===== config.mk =====
export PLATFORM = asap7
export DESIGN_NAME = multiword_add_sequencer
export DESIGN_NICKNAME = d
export VERILOG_FILES = /design/src/rtl/add_seq_pkg.sv /design/src/rtl/N_bit_Parallel.sv /design/src/rtl/multiword_add_sequencer.sv
export SDC_FILE = /design/constraint.sdc
export NUM_CORES = 1
export LEC_CHECK = 0
export ABC_AREA = 1
export BUFFER_PORTS_ARGS = -buffer_cell BUFx2_ASAP7_75t_R
export CAP_MARGIN = 20
export CORE_ASPECT_RATIO = 1.5
export CORE_MARGIN = 1
export CORE_UTILIZATION = 25
export CORNER = BC
export CTS_CLUSTER_SIZE = 10
export DETAILED_ROUTE_END_ITERATION = 6
export PLACE_DENSITY = 0.45
export SETUP_SLACK_MARGIN = 30.0
export SLEW_MARGIN = 10
export SYNTH_ARGS = -nofsm -noshare
export SYNTH_HDL_FRONTEND = slang
export SYNTH_SLANG_ARGS = --single-unit

===== constraint.sdc =====
# times in ps, capacitances in fF
create_clock -name clk -period 204 [get_ports clk]
set_input_delay 40.8 -clock clk [delete_from_list [all_inputs] [get_ports clk]]
set_output_delay 40.8 -clock clk [all_outputs]
set_load 0.5 [all_outputs]

===== src/rtl/add_seq_pkg.sv =====
// Shared types and default sizing for the multi-word add sequencer.
package add_seq_pkg;

   localparam int unsigned ADD_WIDTH = 4;
   localparam int unsigned ADD_WORDS = 4;

   typedef enum logic [1:0] {
      IDLE  = 2'd0,
      RUN   = 2'd1,
      DRAIN = 2'd2
   } state_e;

endpackage


===== src/rtl/N_bit_Parallel.sv =====
// Ripple-carry word adder; oc[i] is the carry out of bit i, oc[WIDTH-1] the word carry.
module N_bit_Parallel #(
   parameter int unsigned WIDTH = 4
) (
   input  logic [WIDTH-1:0] in1,
   input  logic [WIDTH-1:0] in2,
   input  logic             ic,
   output logic [WIDTH-1:0] out,
   output logic [WIDTH-1:0] oc
);

   always_comb begin
      logic c;
      c   = ic;
      out = '0;
      oc  = '0;
      for (int i = 0; i < int'(WIDTH); i++) begin
         out[i] = in1[i] ^ in2[i] ^ c;
         c      = (in1[i] & in2[i]) | (c & (in1[i] ^ in2[i]));
         oc[i]  = c;
      end
   end

endmodule


===== src/rtl/multiword_add_sequencer.sv =====
// Multi-precision adder: one word pair per cycle, LS word first, carry chained
// through a register, with valid/ready on both sides and a registered sum word.
module multiword_add_sequencer
   import add_seq_pkg::*;
#(
   parameter int unsigned WIDTH = ADD_WIDTH,
   parameter int unsigned WORDS = ADD_WORDS
) (
   input  logic             clk,
   input  logic             rst,
   input  logic             start,
   input  logic             ic,
   input  logic             in_valid,
   output logic             in_ready,
   input  logic [WIDTH-1:0] in1,
   input  logic [WIDTH-1:0] in2,
   output logic             out_valid,
   input  logic             out_ready,
   output logic [WIDTH-1:0] out,
   output logic             out_last,
   output logic             oc,
   output logic             busy
);

   localparam int unsigned   CNT_W    = (WORDS > 1) ? $clog2(WORDS) : 1;
   localparam logic [CNT_W-1:0] LAST_CNT = CNT_W'(WORDS - 1);

   state_e           state;
   logic             carry;
   logic [CNT_W-1:0] cnt;

   logic [WIDTH-1:0] sum;
   logic [WIDTH-1:0] carries;
   logic             carry_out;
   logic             accept;
   logic             out_fire;
   logic             unused_carries;

   N_bit_Parallel #(
      .WIDTH (WIDTH)
   ) u_adder (
      .in1 (in1),
      .in2 (in2),
      .ic  (carry),
      .out (sum),
      .oc  (carries)
   );

   // Only the word carry is needed; the per-bit carries are intentionally dropped.
   assign carry_out      = carries[WIDTH-1];
   assign unused_carries = ^carries;

   assign in_ready = (state == RUN) && (!out_valid || out_ready);
   assign accept   = in_valid && in_ready;
   assign out_fire = out_valid && out_ready;

   always_ff @(posedge clk) begin
      if (rst) begin
         state     <= IDLE;
         carry     <= 1'b0;
         cnt       <= '0;
         out       <= '0;
         out_valid <= 1'b0;
         out_last  <= 1'b0;
         oc        <= 1'b0;
         busy      <= 1'b0;
      end else begin
         case (state)
            IDLE: begin
               if (start) begin
                  carry <= ic;
                  cnt   <= '0;
                  busy  <= 1'b1;
                  state <= RUN;
               end
            end

            RUN: begin
               if (accept) begin
                  out       <= sum;
                  out_valid <= 1'b1;
                  carry     <= carry_out;
                  if (cnt == LAST_CNT) begin
                     // Final word: counter parks at zero rather than wrapping.
                     cnt      <= '0;
                     out_last <= 1'b1;
                     oc       <= carry_out;
                     state    <= DRAIN;
                  end else begin
                     cnt <= cnt + CNT_W'(1);
                  end
               end else if (out_fire) begin
                  out_valid <= 1'b0;
               end
            end

            DRAIN: begin
               if (out_fire) begin
                  out_valid <= 1'b0;
                  out_last  <= 1'b0;
                  oc        <= 1'b0;
                  busy      <= 1'b0;
                  state     <= IDLE;
               end
            end

            default: begin
               state <= IDLE;
               busy  <= 1'b0;
            end
         endcase
      end
   end

endmodule


==> results by group, run 1 <==
Status
  – Status: finished, violations left
  – Failing checks: negative setup slack

CTS
  – TritonCTS clock tree: done
  – Worst skew pair latency: 31 ps
  – Hold_buf cts: 0
  – CTS Sinks: 13
  – Number of buffers created by CTS: 3
  – CTS H-Tree Depth: 1
  – Clock Path Buffers: 2
  – Clk root buf: BUFx2
  – Clock slew seen by the registers of the worst setup and hold paths: 18 ps

Setup path
  – Critical Path End Type: flip-flop
  – Cell Chain, Critical Path: INVx2 -> FAx1 -> INVx1 -> FAx1 -> INVx1 -> FAx1 -> INVx1 -> FAx1 -> NOR2x1 -> AO21x1 -> NAND2x1 -> AOI21x1
  – Most used cell, CP: FAx1
  – Max stage delay on crit path: 40 ps
  – Startpoint Class: flip-flop
  – Critical path arrival: 238 ps
  – Crit path max-delay family: adder cells
  – CP max stage cell: DFFHQNx1
  – Crit path buffers/inverters: 4
  – Kind of critical path: flip-flop to flip-flop
  – CP Data Required Time: 235 ps
  – Crit path max fanout: 2

STA
  – Max-slew headroom: 83.5%
  – Final setup fails: 1
  – Final worst setup slack: -3.38 ps
  – Final Max Tran Viols: 0
  – Hold slack final: 31.1 ps
  – Final Hold Vio Count: 0
  – Final period util: 102%
  – Setup Skew: 1.95 ps
  – Post-route minimum period: 207 ps
  – RSZ-0062 raised after global routing: yes
  – Worst-Margin Slew: 52.6 ps
  – Fmax: 4.82 GHz

Routing
  – Post-route ant nets: 0
  – WL final: 199 µm
  – Iteration-0 DRC Markers: 8
  – DRC: 0
  – Vias: 758
  – Detailed Routing Iterations Pass 1: 2
  – Vias/cell: 4.23
  – Routed WL per cell: 1.11 µm

Global routing
  – Vias in the first global route: 796
  – Grt ovf: 0
  – GRT Util Overall: 3.76%
  – Largest net degree at the start of global routing: 14
  – First-pass GRT wire length: 333 µm

Die
  – Core footprint: 41.4 µm²
  – Die area: 73.9 µm²
  – Rows: 29
  – Die span in y: 10.0 µm
  – I/O pin count: 23
  – Initial core utilization: 26.0%
  – Horiz. Die Dim: 7.36 µm

Finish
  – Nets: 140
  – Synthesis-to-layout area growth: 37.7%
  – Layout Utilization: 35.8%
  – Diodes inserted: 0
  – Share of cells above drive strength 1: 35.5%
  – Commonest non-fill, non-tap cells in the layout: BUFx2 (26), INVx1 (20), DFFHQNx1 (12)
  – Commonest non-fill, non-tap cell in the layout: BUFx2

Worst hold path
  – Hold WC Path Type: input pin to flip-flop

Logic synthesis
  – Area leader, netlist: DFFHQNx1
  – Avg Inst Size Synth: 0.120 µm²
  – Synthesized area: 10.8 µm²
  – Synth top area share: 35.2%
  – Netlist cell types: 19
  – Register bit total from synthesis: 13
  – Area contributors post-synth: DFFHQNx1 (35%), AOI21x1 (12%), INVx1 (8.5%), FAx1 (7.6%), NOR2x1 (7.3%)
  – Post-synth net total: 108
  – Cells after synthesis: 90
  – Warnings, synthesis: 1
  – Seq/Total Area, Yosys: 35.2%

Placed design
  – Port Buffer Count: 22
  – Worst slack at placement: -24.4 ps
  – Post-DP HPWL: 170 µm
  – GP Congestion: 0.515

Power and ir drop
  – Leakage: 8.05 nW
  – Peak supply drop: 6.72 mV
  – Switching Share: 35.8%
  – Clock power frac: 18.7%
  – Comb power frac: 40.8%
  – Total power: 315 µW
  – Net switching power: 113 µW
  – P_int: 202 µW
  – Sequential share of power: 40.4%
  – Power density over the cells: 21200 nW/µm²

Run
  – Maxcap violations: 0
## power groups by stage
stage               Combinational (mW)  Clock [mW]  Sequential [mW]
CTS                              0.121      0.0603            0.128
finish                           0.129      0.0590            0.127
floorplan                       0.0896           0            0.131
detailed placement               0.118           0            0.132
global placement                 0.117           0            0.132
global route                     0.136      0.0616            0.128
## per-stage QoR
stage | std cells | area, µm² | setup TNS, ps
2_1_floorplan | 90 | 10.8 | -2.92
3_3_place_gp | 170 | 14.1 | -43.5
3_5_place_dp | 170 | 14.1 | -53.2
4_1_cts | 175 | 14.5 | -7.94
5_1_grt | 179 | 14.8 | -38.3
6_report | 179 | 14.8 | -3.38
## what timing repair did
action,CTS,global route
pin swaps,0,2
endpoints found under the setup margin,4,5
setup buffers,1,4
gates resized for setup,1,0
## worst register-to-register path: stages, from the launching register on
cell,delay (ps)
DFFHQNx1,40
INVx2,8
FAx1,16
INVx1,12
FAx1,18
INVx1,12
FAx1,17
INVx1,12
FAx1,19
NOR2x1,15
AO21x1,19
NAND2x1,11
AOI21x1,8
## sequential cells by signal, summed over array words and instances (netlist names)
| register | cells |
|---|---|
| busy | 1 |
| carry | 1 |
| cnt | 2 |
| oc | 1 |
| out | 4 |
| out_last | 1 |
| out_valid | 1 |
| state | 2 |
## Yosys cell counts
cell type	instances
OA21x2	2
NAND2x2	1
AND2x4	1
AND3x1	1
NAND3x1	1
DFFHQNx1	13
AOI21x1	11
INVx2	2
OAI21x1	3
INVx3	1
NOR2x2	1
NOR2x1	9
AOI211x1	1
AO21x2	1
NAND2x1	8
AO21x1	8
BUFx2	1
FAx1	4
INVx1	21
## cell families after synthesis
kind of cell / synth area share [%]
AO/OA/AOI/OAI: 26.1
buffers and inverters: 11.0
AND/OR/NAND/NOR: 20.2
flip-flops: 35.2
adder cells (fa/ha/maj): 7.58
## per-layer routing
metal  wire length (µm)  GRT usage, %  vias to the layer above
M3                   98          7.29                       31
M7                    0             0                        -
M1                    -             -                      328
M5                    4          1.19                        0
M6                    0             0                        0
M2                   76          7.55                      391
M4                   19          2.41                        8
## final cells by class
type                    instances  area [µm²]
fillers                       219        26.6
repair buffers                 28        2.13
inverters                      24        1.12
clock buffers                   4       0.292
well taps                      58        1.69
flip-flops and latches         13        3.81
multi-input cells              52        5.80
## final timing paths
kind / startpoint / to / slack (ps) / cells past startpoint
worst max-delay path: carry$_SDFFE_PP0P_ / carry$_SDFFE_PP0P_ / -3 / 12
worst min register to register: out[3]$_SDFFE_PP0P_ / out[3]$_SDFFE_PP0P_ / 36 / 1
worst max register to register: carry$_SDFFE_PP0P_ / carry$_SDFFE_PP0P_ / -3 / 12
worst min-delay path: rst / carry$_SDFFE_PP0P_ / 31 / 2
Power figures use the tool's default switching activity.
==> run 2: changes to the inputs <==
ABC_AREA = unset   (was 1)
PLACE_DENSITY = 0.44   (was 0.45)
SKIP_CTS_REPAIR_TIMING = 1   (was unset)
clock period = 261 ps   (was 204 ps; I/O delays follow)
==> run 2 against run 1 <==
The flow now finishes without violations; power fell by 44%; setup slack improved by 45 ps; sequential power decreased by 32%; largest cell class unchanged; critical path type unchanged; critical endpoint unchanged.
==> results by group, run 2 <==
Setup path
  – Kind of critical path: flip-flop to flip-flop
  – Cell Chain, Critical Path: INVx1 -> FAx1 -> INVx1 -> FAx1 -> INVx1 -> FAx1 -> INVx1 -> FAx1 -> OR3x1 -> OA211x2 -> AOI211x1
  – Critical path arrival: 241 ps (+3 ps)
  – Crit path buffers/inverters: 4 (unchanged)
  – Crit path max-delay family: adder cells
  – Critical Path End Type: flip-flop
  – Crit path max fanout: 2 (unchanged)
  – CP Data Required Time: 283 ps (+48 ps)
  – CP max stage cell: DFFHQNx1
  – Startpoint Class: flip-flop
  – Max stage delay on crit path: 40 ps (about the same)

Logic synthesis
  – Warnings, synthesis: 1 (unchanged)
  – Synth top area share: 34.5% (-0.65 points)
  – Synth cell count leaders: INVx1 (18), DFFHQNx1 (13), NAND2x1 (7)
  – Cells after synthesis: 89 (-1.1%)
  – Avg Inst Size Synth: 0.123 µm² (+3.0%)
  – Async S/R FF share, synth: 0% (unchanged)
  – Register bit total from synthesis: 13 (unchanged)
  – Top FF cell, synth: DFFHQNx1
  – Area leader, netlist: DFFHQNx1
  – Seq/Total Area, Yosys: 34.5% (-0.65 points)
  – Post-synth net total: 107 (-0.93%)
  – Area contributors post-synth: DFFHQNx1 (35%), FAx1 (7.4%), INVx1 (7.2%), OA211x2 (6.4%), NAND2x1 (5.6%)
  – Synthesized area: 11.0 µm² (+1.9%)
  – Most numerous cell in the Yosys netlist: INVx1
  – Netlist cell types: 24 (+5)

Die
  – Horiz. Die Dim: 7.41 µm (+0.68%)
  – Initial core utilization: 26.2% (+0.22 points)
  – Rows: 29 (unchanged)
  – Die span in y: 10.1 µm (+0.75%)
  – Core footprint: 41.9 µm² (+1.0%)
  – Die area: 75.0 µm² (+1.4%)
  – I/O pin count: 23 (unchanged)

CTS
  – Clk root buf: BUFx2
  – Clock slew seen by the registers of the worst setup and hold paths: 19 ps (about the same)
  – Clock Path Buffers: 2 (unchanged)
  – Number of buffers created by CTS: 3 (unchanged)
  – Worst skew pair latency: 31 ps (about the same)
  – TritonCTS clock tree: done
  – CTS Sinks: 13 (unchanged)
  – CTS H-Tree Depth: 1 (unchanged)

Finish
  – Non-Filler Instances: 171 (-4.5%)
  – Commonest non-fill, non-tap cell in the layout: BUFx2
  – Nets: 132 (-5.7%)
  – Number of flip-flops in the largest register: 4 (unchanged)
  – Largest reg by FF count: out
  – Top Registers: out: 4 flops, cnt: 2 flops, state: 2 flops
  – Diodes inserted: 0 (unchanged)
  – Share of cells above drive strength 1: 40.7% (+5.2 points)
  – Synthesis-to-layout area growth: 30.5%
  – Commonest non-fill, non-tap cells in the layout: BUFx2 (26), INVx1 (18), DFFHQNx1 (13)

Status
  – Status: complete, no violations

Power and ir drop
  – Total power: 177 µW (-44%)
  – Power density over the cells: 12300 nW/µm² (-42%)
  – Peak supply drop: 3.17 mV (-53%)
  – Leakage: 8.16 nW (+1.4%)

Routing
  – Iteration-0 DRC Markers: 10 (+2)
  – Highest routed layer: M5
  – Vias/cell: 4.71 (+11%)
  – Routed length on M4: 16 µm (-16%)
  – M3 wire len: 102 µm (+4.1%)
  – Routed WL per cell: 1.29 µm (+16%)
  – WL final: 220 µm (+11%)
  – Vias: 806 (+6.3%)
  – Detailed Routing Iterations Pass 1: 2 (unchanged)
  – M2 Wirelength: 92 µm (+21%)
  – DRC: 0 (unchanged)
  – Post-route ant nets: 0 (unchanged)

Placed design
  – Placed Cells: 166 (-2.4%)
  – GP Congestion: 0.481 (-6.5%)
  – Port Buffer Count: 22 (unchanged)
  – Post-DP HPWL: 177 µm (+4.2%)

STA
  – Final setup fails: 0 (-1)
  – Final period util: 84.0% (-18 points)
  – Worst-Margin Slew: 68.5 ps (+15.8 ps)
  – Setup Skew: 2.10 ps (+0.151 ps)
  – RSZ-0062 raised after global routing: no
  – Final Hold Vio Count: 0 (unchanged)
  – Fmax: 4.56 GHz (-5.5%)
  – Final Max Tran Viols: 0 (unchanged)
  – Post-route minimum period: 219 ps (+12.0 ps)
  – Max-slew headroom: 78.6% (-4.9 points)
  – TNS Setup: 0 ps (+3.38 ps)

Worst hold path
  – Hold WC Path Type: input pin to flip-flop

Run
  – Maxcap violations: 0 (unchanged)

Global routing
  – Largest net degree at the start of global routing: 14 (unchanged)
  – Grt ovf: 0 (unchanged)
  – GRT Util Overall: 3.78% (+0.024 points)
  – First-pass GRT wire length: 356 µm (+6.9%)
  – Vias in the first global route: 763 (-4.1%)
-- run 2: cell types whose count changed in the layout (fill, tap and decap cells not counted), sizes merged, moves of 3 or more --
cell / before / now
AO21: 9 / 5
OR2: 0 / 3
OR3: 0 / 3
NOR2: 10 / 5
INV: 24 / 19
OA211: 0 / 6
BUF: 32 / 27
AOI21: 11 / 1
OR4: 0 / 4
-- run 2: cells by family after synthesis --
family | after synthesis | share of synthesized area (%)
AO/OA/AOI/OAI | 21 | 22.4
buffers and inverters | 22 | 11.0
flip-flops | 13 | 34.5
adder cells (fa/ha/maj) | 4 | 7.44
AND/OR/NAND/NOR | 29 | 24.6
-- run 2: metrics by stage --
| step | cell area, µm² | hold slack, ps | util [%] | worst slack, ps |
|---|---|---|---|---|
| finish | 14.3 | 35.2 | 34.2 | 41.6 |
| global route | 14.3 | 35.5 | 34.2 | 30.4 |
| CTS | 14.2 | 35.8 | 34.0 | 36.7 |
| detailed placement | 14.0 | 41.0 | 33.3 | 23.5 |
| global placement | 14.0 | 41.0 | 33.3 | 24.9 |
| floorplan | 11.0 | 39.0 | - | 44.5 |
-- run 2: routing by layer --
| metal | vias to the layer above | GRT usage [%] |
|---|---|---|
| M7 | - | 0 |
| M6 | 0 | 0 |
| M5 | 0 | 1.97 |
| M4 | 12 | 1.34 |
| M3 | 35 | 7.03 |
| M2 | 425 | 8.18 |
| M1 | 334 | - |
-- run 2: cell type report --
cell class	count	area, µm²
timing repair buffer	23	1.69
fill	229	27.5
sequential	13	3.79
tap	58	1.69
inverter	19	0.889
clock buffer	4	0.292
multi-input combinational	54	5.98
-- run 2: where the power goes --
part | internal [mW] | switching, mW
Clock | 0.0204 | 0.0265
Combinational | 0.0222 | 0.0215
Sequential | 0.0814 | 0.00457
-- run 2: worst paths after layout --
| check | start | endpoint | slack, ps | cells after the start |
|---|---|---|---|---|
| hold reg to reg | oc$_SDFFE_PP0P_ | oc$_SDFFE_PP0P_ | 49 | 2 |
| setup / recovery | carry$_SDFFE_PP0P_ | carry$_SDFFE_PP0P_ | 42 | 11 |
| setup reg to reg | carry$_SDFFE_PP0P_ | carry$_SDFFE_PP0P_ | 42 | 11 |
| hold / removal | rst | cnt[1]$_SDFFE_PP0P_ | 35 | 2 |
